## config.mk

```make
export PLATFORM = ihp-sg13g2
export DESIGN_NAME = uart_tx_queue
export DESIGN_NICKNAME = d
export VERILOG_FILES = /design/src/rtl/uart_pkg.sv /design/src/rtl/sync_fifo.sv /design/src/rtl/uart_tx_queue.sv
export SDC_FILE = /design/constraint.sdc
export NUM_CORES = 1
export LEC_CHECK = 0
export ABC_AREA = 0
export BUFFER_PORTS_ARGS = -buffer_cell sg13g2_buf_2
export CELL_PAD_IN_SITES_DETAIL_PLACEMENT = 1
export CELL_PAD_IN_SITES_GLOBAL_PLACEMENT = 1
export CORE_ASPECT_RATIO = 1.4
export CORE_MARGIN = 25
export CORE_UTILIZATION = 35
export CTS_CLUSTER_SIZE = 8
export DETAILED_ROUTE_END_ITERATION = 8
export PLACE_DENSITY_LB_ADDON = 0.2
export SLEW_MARGIN = 20
export SYNTH_ARGS = -nofsm -noshare
export SYNTH_HDL_FRONTEND = slang
export SYNTH_HIERARCHICAL = 1
export SYNTH_SLANG_ARGS = --single-unit
```

## constraint.sdc

```tcl
create_clock -name clk -period 1.6 [get_ports clk]
set_input_delay 0.08 -clock clk [delete_from_list [all_inputs] [get_ports clk]]
set_output_delay 0.08 -clock clk [all_outputs]
set_load 0.01 [all_outputs]
```

## src/rtl/uart_pkg.sv

```systemverilog
`default_nettype none
// ============================================================================
// Module      : uart_pkg
// Description : Shared types and constants for the UART transmit queue.
// Revision    : 1.0 - initial release
// ============================================================================
package uart_pkg;

    localparam int unsigned c_default_depth = 16;
    localparam int unsigned c_busy_timeout  = 4;
    localparam int unsigned c_tmo_w         = $clog2(c_busy_timeout) + 1;

    typedef enum logic [1:0] {
        ST_IDLE      = 2'd0,
        ST_LOAD      = 2'd1,
        ST_WAIT_BUSY = 2'd2,
        ST_WAIT_DONE = 2'd3
    } tx_state_e;

endpackage : uart_pkg
`default_nettype wire

```

## src/rtl/sync_fifo.sv

```systemverilog
`default_nettype none
// ============================================================================
// Module      : sync_fifo
// Description : Single-clock FIFO with occupancy count; storage is not reset.
// Revision    : 1.0 - initial release
// ============================================================================
module sync_fifo
    import uart_pkg::*;
#(
    parameter int unsigned DEPTH = c_default_depth,
    parameter int unsigned WIDTH = 8
) (
    input  logic                     clk,
    input  logic                     rst,
    input  logic                     i_push,
    input  logic [WIDTH-1:0]         i_wdata,
    input  logic                     i_pop,
    output logic [WIDTH-1:0]         o_rdata,
    output logic                     o_full,
    output logic                     o_empty,
    output logic [$clog2(DEPTH):0]   o_count
);

    localparam int unsigned AW = $clog2(DEPTH);
    localparam int unsigned CW = AW + 1;

    logic [WIDTH-1:0] r_mem [DEPTH];
    logic [AW-1:0]    r_wr_ptr;
    logic [AW-1:0]    r_rd_ptr;
    logic [CW-1:0]    r_count;
    logic             w_full;
    logic             w_empty;
    logic             w_push_ok;
    logic             w_pop_ok;

    assign w_full    = (r_count == CW'(DEPTH));
    assign w_empty   = (r_count == '0);
    assign w_push_ok = i_push & ~w_full;
    assign w_pop_ok  = i_pop & ~w_empty;

    // DEPTH is a power of two, so pointers wrap by natural overflow.
    always_ff @(posedge clk) begin
        if (rst) begin
            r_wr_ptr <= '0;
            r_rd_ptr <= '0;
        end else begin
            if (w_push_ok) begin
                r_wr_ptr <= r_wr_ptr + AW'(1);
            end
            if (w_pop_ok) begin
                r_rd_ptr <= r_rd_ptr + AW'(1);
            end
        end
    end

    always_ff @(posedge clk) begin
        if (rst) begin
            r_count <= '0;
        end else begin
            case ({w_push_ok, w_pop_ok})
                2'b10:   r_count <= r_count + CW'(1);
                2'b01:   r_count <= r_count - CW'(1);
                default: r_count <= r_count;
            endcase
        end
    end

    always_ff @(posedge clk) begin
        if (w_push_ok) begin
            r_mem[r_wr_ptr] <= i_wdata;
        end
    end

    assign o_rdata = r_mem[r_rd_ptr];
    assign o_full  = w_full;
    assign o_empty = w_empty;
    assign o_count = r_count;

endmodule : sync_fifo
`default_nettype wire

```

## src/rtl/uart_tx_queue.sv

```systemverilog
`default_nettype none
// ============================================================================
// Module      : uart_tx_queue
// Description : Byte queue feeding a serial shifter via a toggle handshake.
// Revision    : 1.0 - initial release
// ============================================================================
module uart_tx_queue
    import uart_pkg::*;
#(
    parameter int unsigned DEPTH = c_default_depth
) (
    input  logic                   clk,
    input  logic                   rst,
    input  logic                   wr_en,
    input  logic [7:0]             wr_data,
    output logic                   full,
    output logic                   empty,
    output logic [$clog2(DEPTH):0] count,
    output logic                   overflow,
    output logic                   busy,
    output logic [7:0]             tx_data,
    output logic                   tx_toggle,
    input  logic                   tx_done
);

    tx_state_e            r_state;
    tx_state_e            w_next_state;
    logic [c_tmo_w-1:0]   r_tmo_cnt;
    logic                 w_tmo_expired;
    logic                 w_load;
    logic                 w_in_wait_busy;
    logic [7:0]           w_head;
    logic                 w_full;
    logic                 w_empty;
    logic [7:0]           r_tx_data;
    logic                 r_tx_toggle;
    logic                 r_overflow;

    sync_fifo #(
        .DEPTH   (DEPTH),
        .WIDTH   (8)
    ) u_fifo (
        .clk     (clk),
        .rst     (rst),
        .i_push  (wr_en),
        .i_wdata (wr_data),
        .i_pop   (w_load),
        .o_rdata (w_head),
        .o_full  (w_full),
        .o_empty (w_empty),
        .o_count (count)
    );

    always_ff @(posedge clk) begin
        if (rst) begin
            r_state <= ST_IDLE;
        end else begin
            r_state <= w_next_state;
        end
    end

    always_comb begin
        w_next_state = r_state;
        case (r_state)
            ST_IDLE: begin
                if (!w_empty && tx_done) begin
                    w_next_state = ST_LOAD;
                end
            end
            ST_LOAD: begin
                w_next_state = ST_WAIT_BUSY;
            end
            ST_WAIT_BUSY: begin
                // A shifter that never reports busy is abandoned, not retried.
                if (!tx_done) begin
                    w_next_state = ST_WAIT_DONE;
                end else if (w_tmo_expired) begin
                    w_next_state = ST_IDLE;
                end
            end
            ST_WAIT_DONE: begin
                if (tx_done) begin
                    w_next_state = ST_IDLE;
                end
            end
            default: begin
                w_next_state = ST_IDLE;
            end
        endcase
    end

    always_comb begin
        w_load         = 1'b0;
        w_in_wait_busy = 1'b0;
        case (r_state)
            ST_LOAD:      w_load         = 1'b1;
            ST_WAIT_BUSY: w_in_wait_busy = 1'b1;
            default: begin
                w_load         = 1'b0;
                w_in_wait_busy = 1'b0;
            end
        endcase
    end

    assign w_tmo_expired = (r_tmo_cnt == c_tmo_w'(c_busy_timeout - 1));

    always_ff @(posedge clk) begin
        if (rst) begin
            r_tmo_cnt <= '0;
        end else if (w_in_wait_busy) begin
            r_tmo_cnt <= r_tmo_cnt + c_tmo_w'(1);
        end else begin
            r_tmo_cnt <= '0;
        end
    end

    // tx_data stays frozen between loads since the shifter reads it all frame.
    always_ff @(posedge clk) begin
        if (rst) begin
            r_tx_data   <= 8'h00;
            r_tx_toggle <= 1'b0;
            r_overflow  <= 1'b0;
        end else begin
            if (w_load) begin
                r_tx_data   <= w_head;
                r_tx_toggle <= ~r_tx_toggle;
            end
            if (wr_en && w_full) begin
                r_overflow <= 1'b1;
            end
        end
    end

    assign full      = w_full;
    assign empty     = w_empty;
    assign overflow  = r_overflow;
    assign busy      = (r_state != ST_IDLE) || !w_empty;
    assign tx_data   = r_tx_data;
    assign tx_toggle = r_tx_toggle;

endmodule : uart_tx_queue
`default_nettype wire

```

==> flow_metrics.py, run 1 <==
metrics = {
    "sta": {
        "setup_viol": 0,
        "min_period_ns": 1.50,
        "drv_fanout": 1,
        "setup_tns_ns": 0,
        "finalHoldViolCount": 0,
        "grt_setup_unrepaired": "no",
        "fmax_mhz": 669,
        "fin_skew_ns": 0.00920,
        "layout_setup_ws_ns": 0.104,
        "slew_headroom_pct": 64.8,
        "tightest_slew_ns": 0.882,
        "maxSlewViolCount": 0,
        "fin_crit_sh_pct": 93.5,
    },
    "grt": {
        "antenna_found_initial": 0,
        "track_usage_pct": 5.68,
        "grt_overflow": 0,
        "grt_pass1_vias": 5384,
        "grt_first_pass_wirelength_um": 39500,
        "grt_max_degree": 17,
    },
    "placed_design": {
        "dp_hpwl_um": 18800,
        "place_area_mm2": 0.0150,
        "routabilityCongestion": 0.474,
        "place_ws_ns": -0.143,
        "port_buffers": 29,
    },
    "floorplan": {
        "coreArea_mm2": 0.0384,
        "taps": 0,
        "start_util_pct": 35.7,
        "dieArea_mm2": 0.0618,
        "ios": 30,
        "row_count": 61,
        "dieHeight_um": 284,
        "die_w_um": 217,
    },
    "synthesis": {
        "yosys-top-cells-count": "dfrbpq_1 (160), mux2_1 (132), nand2_1 (35), mux4_1 (32), buf_1 (29)",
        "synth_area_mm2": 0.0137,
        "synthMostInstantiatedCell": "dfrbpq_1",
        "avgSynthCellArea_um2": 24.9,
        "synth-seq-cells": 160,
        "syn_inst": 550,
        "yosysSeqAreaShare_pct": 57.2,
        "yosysTopAreaCellShare_pct": 57.2,
        "synth_area_leaders": "dfrbpq_1 (57%), mux2_1 (17%), mux4_1 (8.9%), nand2_1 (1.9%), buf_1 (1.5%)",
        "synth_area_leader_cell": "dfrbpq_1",
        "synthFlopType": "dfrbpq_1",
        "ys_types": 35,
        "yosys_warnings": 4,
    },
    "pwr": {
        "switchingPower_mw": 1.77,
        "power.internal_mw": 9.20,
        "p_clk_share_pct": 39.2,
        "seq_power_share_pct": 54.4,
        "vdd_ir_drop_max_mv": 4.91,
        "power_mw": 11.0,
        "pwr-share-comb_pct": 6.5,
        "p_per_area_mw_per_mm2": 657,
        "p_leak_nw": 1410,
        "p_sw_share_pct": 16.2,
    },
    "routing": {
        "ant_nets": 0,
        "wl_metal4_um": 156,
        "drt-initial-drc-count": 214,
        "drc": 0,
        "routed_via_density": 5.79,
        "wire_per_inst_um": 31.8,
        "drt_first_pass_iters": 4,
        "wl_metal3_um": 10300,
        "totalWireLength_um": 25700,
        "wl_metal2_um": 15200,
        "num_vias": 4671,
    },
    "critical_path": {
        "crit_family": "simple AND/OR/NAND/NOR gates",
        "crit_path_end_kind": "register",
        "r2r-end": "u_fifo/r_mem[14][3]",
        "crit_path_top_delay_cell": "nor3_1",
        "crit_type": "register to register",
        "critPathMaxFanout": 8,
        "startpoint_type": "register",
        "worstSetupPathDepth": 3,
        "cp-endpoint": "u_fifo/r_mem[14][3]",
        "cp.required_ns": 1.85,
        "crit_path_start": "u_fifo/r_wr_ptr[1]",
        "r2r-start": "u_fifo/r_wr_ptr[1]",
        "worst_r2r_path_depth": 3,
        "rrSetupSlack_ns": 0.10,
        "crit_arrival_ns": 1.74,
        "critPathBufInv": 0,
        "path_cells": "nand4_1 > nor3_1 > mux2_1",
        "max_stage_delay_ns": 0.71,
    },
    "clock_tree": {
        "clk_latency_ns": 0.37,
        "cts_tree": "done",
        "cts_root_buf": "buf_8",
        "clockBufferDepth": 3,
        "numCtsBuffers": 49,
        "clkTransAtPathRegs_ns": 0.03,
        "clkSinkCount": 160,
        "h-tree-depth": 5,
    },
    "finish": {
        "layout.nets": 821,
        "antenna_cells": 0,
        "area_growth_pct": 21.8,
        "seq_area_mm2": 0.00784,
        "nFillCells": 2429,
        "multi_input_area_mm2": 0.00512,
        "drive_gt1_share_pct": 13.4,
        "fin_area_mm2": 0.0167,
    },
    "run_status": {
        "status": "finished with violations",
        "violations": "max-fanout violations",
    },
    "run": {
        "maxCapViolCount": 0,
    },
    "hold_path": {
        "hold_path.class": "input port to register",
        "min_from": "wr_en",
    },
}
metrics by stage:
stage | hold slack, ns | cells | utilization [%]
floorplan | 0.130 | 708 | -
global placement | 0.265 | 743 | 39.0
finish | 0.0993 | 807 | 43.5
CTS | 0.0771 | 805 | 43.4
global route | 0.105 | 807 | 43.5
detailed placement | 0.272 | 743 | 39.0
layout by cell type (no fill, tap or decap), drive strengths merged, types with 8 or more instances in the layout:
cell         netlist  final
dfrbpq           160    160
tiehi              2    160
buf               57    146
mux2             132    132
nand2             35     35
mux4              32     32
a21oi             23     23
nor2              21     21
a22oi             18     18
dlygate4sd3        0     10
nand3              9      9
nand4              9      9
nor2b              8      8
inv                8      8
power by group through the flow:
| stage | clock network, mW | registers [mW] | logic, mW |
|---|---|---|---|
| CTS | 4.36 | 5.97 | 0.713 |
| global placement | 0 | 6.00 | 0.671 |
| finish | 4.30 | 5.97 | 0.708 |
| floorplan | 0 | 5.98 | 0.540 |
| global route | 4.55 | 5.99 | 0.792 |
| detailed placement | 0 | 6.02 | 0.689 |
worst min-delay path by stage:
stage	cells after the start	end	slack, ns
final	4	u_fifo/r_wr_ptr[2]	0.1
after global routing	4	u_fifo/r_wr_ptr[2]	0.11
after CTS	4	u_fifo/r_wr_ptr[2]	0.08
after detailed placement	1	r_tmo_cnt[0]	0.27
after global placement	1	r_tmo_cnt[0]	0.27
after floorplan	1	tx_data[0]	0.13
cell type report:
cell class                      instances  share of cell area [%]
Clock buffer                           49                    9.00
Tie cell                              160                    6.95
Inverter                                8                   0.337
Sequential cell                       160                    46.9
Multi-Input combinational cell        323                    30.7
Timing Repair Buffer                  107                    6.14
worst min-delay path: cells and delay by family:
family                 cells  cell delay, ns
AOI/OAI and AO/OA          1            0.06
buffers and inverters      2            0.20
and+or+nand+nor            1            0.09
cells by family after synthesis:
| family | share of synthesized area (%) |
|---|---|
| other | 0.106 |
| multiplexers | 26.4 |
| AND/OR/NAND/NOR | 6.29 |
| AO/OA/AOI/OAI | 3.92 |
| flip-flops | 57.2 |
| buffers and inverters | 5.42 |
| XOR/XNOR | 0.741 |
metal layers:
layer	up-vias	share of wire [%]	global-route usage [%]
Metal3	32	40	8.38
Metal2	2137	59	15.1
Metal1	2502	-	-
Metal4	0	0.61	0
Metal5	-	0	0
timing repair:
item	4_1_cts	5_1_grt
resized for setup	0	2
setup buffers	3	2
pin swaps	2	1
hold buffers	10	0
hold endpoints to repair	34	0
endpoints found under the setup margin	24	52
flip-flops by register name, indices dropped and copies added (netlist names), named ones only:
register,count
u_fifo/r_mem,128
tx_data,8
u_fifo/o_count,5
u_fifo/r_rd_ptr,4
u_fifo/r_wr_ptr,4
r_tmo_cnt,3
r_state,2
overflow,1
tx_toggle,1
(Power assumes the default switching activity.)
==> inputs of run 2 (changes only) <==
BUFFER_PORTS_ARGS = -buffer_cell sg13g2_buf_4   (was -buffer_cell sg13g2_buf_2)
==> flow_metrics.py, run 2 (same netlist as run 1, synthesis figures left out) <==
metrics = {
    "run_status": {
        "status": "finished with violations",
        "violations": "max-fanout violations",
    },
    "pwr": {
        "p_leak_nw": 1400,
        "p_per_area_mw_per_mm2": 649,
        "vdd_ir_drop_max_mv": 4.60,
    },
    "floorplan": {
        "dieArea_mm2": 0.0618,
        "row_count": 61,
        "coreArea_mm2": 0.0384,
        "taps": 0,
        "die_w_um": 217,
        "dieHeight_um": 284,
        "ios": 30,
        "start_util_pct": 35.7,
    },
    "critical_path": {
        "critPathMaxFanout": 8,
        "crit_path_end_kind": "register",
        "rrSetupSlack_ns": 0.19,
        "cp.required_ns": 1.85,
        "r2r-end": "tx_data[7]",
        "crit_type": "input port to register",
        "startpoint_type": "input port",
        "crit_arrival_ns": 1.67,
        "worst_r2r_path_depth": 7,
    },
    "finish": {
        "final_cell_count_no_fill": 808,
        "area_growth_pct": 23.5,
        "layout.nets": 822,
        "final_util_pct": 44.1,
        "drive_gt1_share_pct": 13.6,
        "nFillCells": 2404,
        "largest-register": "u_fifo/r_mem",
        "multi_input_area_mm2": 0.00513,
        "antenna_cells": 0,
        "largest_register_ffs": 128,
        "layout_common_cells": "dfrbpq_1 (160), tiehi (160), mux2_1 (132), buf_1 (46), buf_8 (39)",
        "seq_area_mm2": 0.00784,
    },
    "sta": {
        "finalHoldViolCount": 0,
        "tightest_slew_ns": 0.418,
        "maxSlewViolCount": 0,
        "setup_tns_ns": 0,
        "drv_fanout": 1,
        "fin_crit_sh_pct": 88.8,
        "min_period_ns": 1.42,
        "fmax_mhz": 704,
        "fin_skew_ns": 0.00425,
        "slew_headroom_pct": 83.3,
        "grt_setup_unrepaired": "no",
        "setup_viol": 0,
    },
    "placed_design": {
        "routabilityCongestion": 0.474,
        "dpl.cell_count": 744,
        "dp_hpwl_um": 18800,
        "port_buffers": 29,
    },
    "routing": {
        "drt-initial-drc-count": 176,
        "wl_metal3_um": 10500,
        "drt_first_pass_iters": 6,
        "wl_metal2_um": 14700,
        "drc": 0,
        "totalWireLength_um": 25500,
        "routed_via_density": 5.74,
        "num_vias": 4634,
        "wl_metal4_um": 292,
        "wire_per_inst_um": 31.6,
        "ant_nets": 0,
    },
    "clock_tree": {
        "h-tree-depth": 5,
        "clk_latency_ns": 0.37,
        "clockBufferDepth": 3,
        "cts_root_buf": "buf_8",
        "clkTransAtPathRegs_ns": 0.03,
        "clkSinkCount": 160,
        "numCtsBuffers": 49,
        "cts_tree": "done",
    },
    "grt": {
        "track_usage_pct": 5.64,
        "grt_pass1_vias": 5288,
        "grt_max_degree": 17,
        "grt_overflow": 0,
        "grt_first_pass_wirelength_um": 39100,
        "antenna_found_initial": 0,
    },
    "hold_path": {
        "min_from": "tx_done",
        "hold_path.class": "input port to register",
        "hold-path-cell-count": 4,
        "hold-path-endpoint": "r_state[1]",
    },
    "run": {
        "maxCapViolCount": 0,
    },
}
[run 2: cell types whose count changed in the layout (fill, tap and decap cells not counted), sizes merged]
cell  before  now
buf      146  147
[run 2: final cells by class]
cell class / count / area share [%]
Inverter: 8 / 0.332
Tie cell: 160 / 6.86
Multi-Input combinational cell: 323 / 30.3
Sequential cell: 160 / 46.3
Clock buffer: 49 / 8.88
Timing Repair Buffer: 108 / 7.39
[run 2: per-stage QoR]
step / hold slack [ns] / total power [mW] / cell area (µm²) / setup slack, ns
floorplan: 0.130 / 6.52 / 14900 / 0.421
global placement: 0.224 / 6.71 / 15200 / -0.0931
detailed placement: 0.226 / 6.74 / 15200 / -0.141
CTS: 0.0187 / 11.1 / 16900 / 0.0291
global route: 0.0268 / 11.3 / 16900 / 0.0574
finish: 0.0436 / 11.0 / 16900 / 0.179
[run 2: how the worst max path moves through the flow]
stage | start | endpoint | slack, ns | depth (start not counted)
detailed placement | u_fifo/r_wr_ptr[3] | u_fifo/r_mem[10][6] | -0.14 | 4
global route | register | tx_data[7] | 0.06 | 7
finish | wr_en | u_fifo/r_mem[13][7] | 0.18 | 9
global placement | u_fifo/r_wr_ptr[3] | u_fifo/r_mem[10][4] | -0.09 | 4
CTS | wr_en | u_fifo/r_mem[0][2] | 0.03 | 7
floorplan | u_fifo/o_count[0] | u_fifo/r_mem[14][0] | 0.42 | 7
[run 2: power by group]
part           total (mW)  internal, mW  switching, mW
sequential           5.98          5.86          0.122
clock                4.29          2.96           1.32
combinational       0.732         0.413          0.320
[run 2: critical path: stages]
cell	delay, ns
dlygate4sd3_1	0.35
buf_4	0.12
buf_1	0.16
inv_1	0.17
nor2_1	0.11
buf_1	0.15
nand4_1	0.15
buf_2	0.20
mux2_1	0.17
[run 2: repair_timing]
item / CTS / global route
resized for setup: 0 / 3
hold buffers: 10 / 0
setup buffers: 4 / 1
pin swaps: 3 / 0
gates cloned: 0 / 0
endpoints found under the setup margin: 30 / 25
endpoints found under the hold margin: 35 / 0
[run 2: per-layer routing]
layer | GRT usage (%) | vias up | part of all wire, %
Metal1 | - | 2510 | -
Metal2 | 14.4 | 2098 | 58
Metal3 | 8.54 | 26 | 41
Metal4 | 0.297 | 0 | 1.1
Metal5 | 0 | - | 0
==> inputs of run 3 (changes only) <==
CELL_PAD_IN_SITES_DETAIL_PLACEMENT = default   (was 1)
CELL_PAD_IN_SITES_GLOBAL_PLACEMENT = default   (was 1)
CORE_UTILIZATION = 45   (was 35)
==> flow_metrics.py, run 3 (same netlist as run 1, synthesis figures left out) <==
metrics = {
    "run_status": {
        "status": "finished with violations",
        "violations": "max-fanout violations",
    },
    "routing": {
        "drt_first_pass_iters": 4,
        "ant_nets": 0,
        "routed_via_density": 5.88,
        "totalWireLength_um": 23000,
        "drc": 0,
        "drt-initial-drc-count": 231,
        "num_vias": 4705,
        "wire_per_inst_um": 28.8,
    },
    "sta": {
        "setup_viol": 0,
        "maxSlewViolCount": 0,
        "slew_headroom_pct": 75.4,
        "fin_skew_ns": 0.00695,
        "tightest_slew_ns": 0.618,
        "fmax_mhz": 671,
        "drv_fanout": 1,
        "grt_setup_unrepaired": "no",
        "min_period_ns": 1.49,
        "fin_crit_sh_pct": 93.1,
        "whs_ns": 0.0690,
        "finalHoldViolCount": 0,
    },
    "grt": {
        "grt_overflow": 0,
        "antenna_found_initial": 0,
        "grt_first_pass_wirelength_um": 35700,
        "track_usage_pct": 6.19,
        "grt_pass1_vias": 5072,
        "grt_max_degree": 17,
    },
    "clock_tree": {
        "clk_latency_ns": 0.37,
        "cts_tree": "done",
        "numCtsBuffers": 49,
        "h-tree-depth": 5,
        "clkSinkCount": 160,
        "clockBufferDepth": 3,
        "clkTransAtPathRegs_ns": 0.02,
        "cts_root_buf": "buf_8",
    },
    "finish": {
        "largest_register_ffs": 128,
        "drive_gt1_share_pct": 13.0,
        "final_cell_count_no_fill": 800,
        "layout_common_cells": "dfrbpq_1 (160), tiehi (160), mux2_1 (132), buf_1 (45), buf_4 (37)",
        "antenna_cells": 0,
        "final_util_pct": 56.0,
        "largest-register": "u_fifo/r_mem",
        "area_growth_pct": 22.5,
        "layout.nets": 814,
        "nFillCells": 1533,
        "fin_area_mm2": 0.0168,
    },
    "hold_path": {
        "hold-path-cell-count": 3,
        "hold-path-endpoint": "u_fifo/r_mem[7][5]",
        "min_from": "wr_data[5]",
        "hold_path.class": "input port to register",
    },
    "floorplan": {
        "coreArea_mm2": 0.0300,
        "dieArea_mm2": 0.0507,
        "ios": 30,
        "taps": 0,
        "row_count": 54,
        "die_w_um": 198,
        "dieHeight_um": 257,
        "start_util_pct": 45.7,
    },
    "critical_path": {
        "worst_r2r_path_depth": 4,
        "cp.required_ns": 1.84,
        "crit_path_end_kind": "register",
        "rrSetupSlack_ns": 0.11,
        "crit_arrival_ns": 1.73,
        "critPathMaxFanout": 8,
        "r2r-end": "u_fifo/r_mem[8][6]",
        "crit_type": "register to register",
        "r2r-start": "u_fifo/r_wr_ptr[1]",
        "startpoint_type": "register",
    },
    "placed_design": {
        "port_buffers": 29,
        "routabilityCongestion": 0.497,
        "dpl.cell_count": 734,
        "dp_hpwl_um": 17100,
        "place_area_mm2": 0.0150,
    },
    "pwr": {
        "p_leak_nw": 939,
        "vdd_ir_drop_max_mv": 5.09,
        "p_per_area_mw_per_mm2": 652,
        "power_mw": 11.0,
    },
    "run": {
        "maxCapViolCount": 0,
    },
}
-- run 3: worst max-delay path by stage --
| stage | from | slack, ns | depth (start not counted) | end |
|---|---|---|---|---|
| final | u_fifo/r_wr_ptr[1] | 0.11 | 4 | u_fifo/r_mem[8][6] |
| after floorplan | u_fifo/o_count[0] | 0.42 | 7 | u_fifo/r_mem[14][0] |
| after global routing | u_fifo/r_wr_ptr[1] | 0.01 | 4 | u_fifo/r_mem[8][0] |
| after detailed placement | u_fifo/o_count[0] | -0.01 | 4 | u_fifo/r_mem[3][5] |
| after CTS | u_fifo/o_count[0] | 0.003 | 4 | u_fifo/r_mem[3][5] |
| after global placement | u_fifo/o_count[0] | 0.02 | 4 | u_fifo/r_mem[3][4] |
-- run 3: metal layers --
metal	global-route usage (%)	vias to the layer above	routed length [µm]
Metal1	-	2483	-
Metal2	15.9	2150	12900
Metal3	9.54	72	9830
Metal4	0	0	322
Metal5	0	-	0
-- run 3: what timing repair did --
item / CTS / global route
setup endpoints to repair: 27 / 72
hold buffers: 8 / 0
endpoints found under the hold margin: 20 / 0
resized for setup: 1 / 1
pin swaps: 3 / 4
setup buffers: 0 / 9
-- run 3: power by group --
| part | total [mW] | internal [mW] | switching [mW] |
|---|---|---|---|
| combinational | 0.722 | 0.400 | 0.322 |
| clock | 4.27 | 2.96 | 1.30 |
| sequential | 5.97 | 5.86 | 0.111 |
| total | 11.0 | 9.22 | 1.74 |
-- run 3: final cells by class --
type	count	area (µm²)	share of cell area, %
clock buffers	49	1500	8.95
inverters	8	56.2	0.335
multi-input cells	323	5130	30.5
flip-flops and latches	160	7840	46.7
tie cells	160	1160	6.91
repair buffers	100	1110	6.63
-- run 3: through the flow --
step | setup slack [ns] | setup TNS, ns
after floorplan | 0.421 | 0
after global placement | 0.0234 | 0
after detailed placement | -0.0148 | -0.0688
after CTS | 0.00308 | 0
after global routing | 0.0110 | 0
final | 0.110 | 0
-- run 3: worst max-delay path, cell delays in order (launching register included) --
cell	delay [ns]
dfrbpq_1	0.18
buf_1	0.13
nor2_1	0.24
nand3_1	0.58
mux2_1	0.25
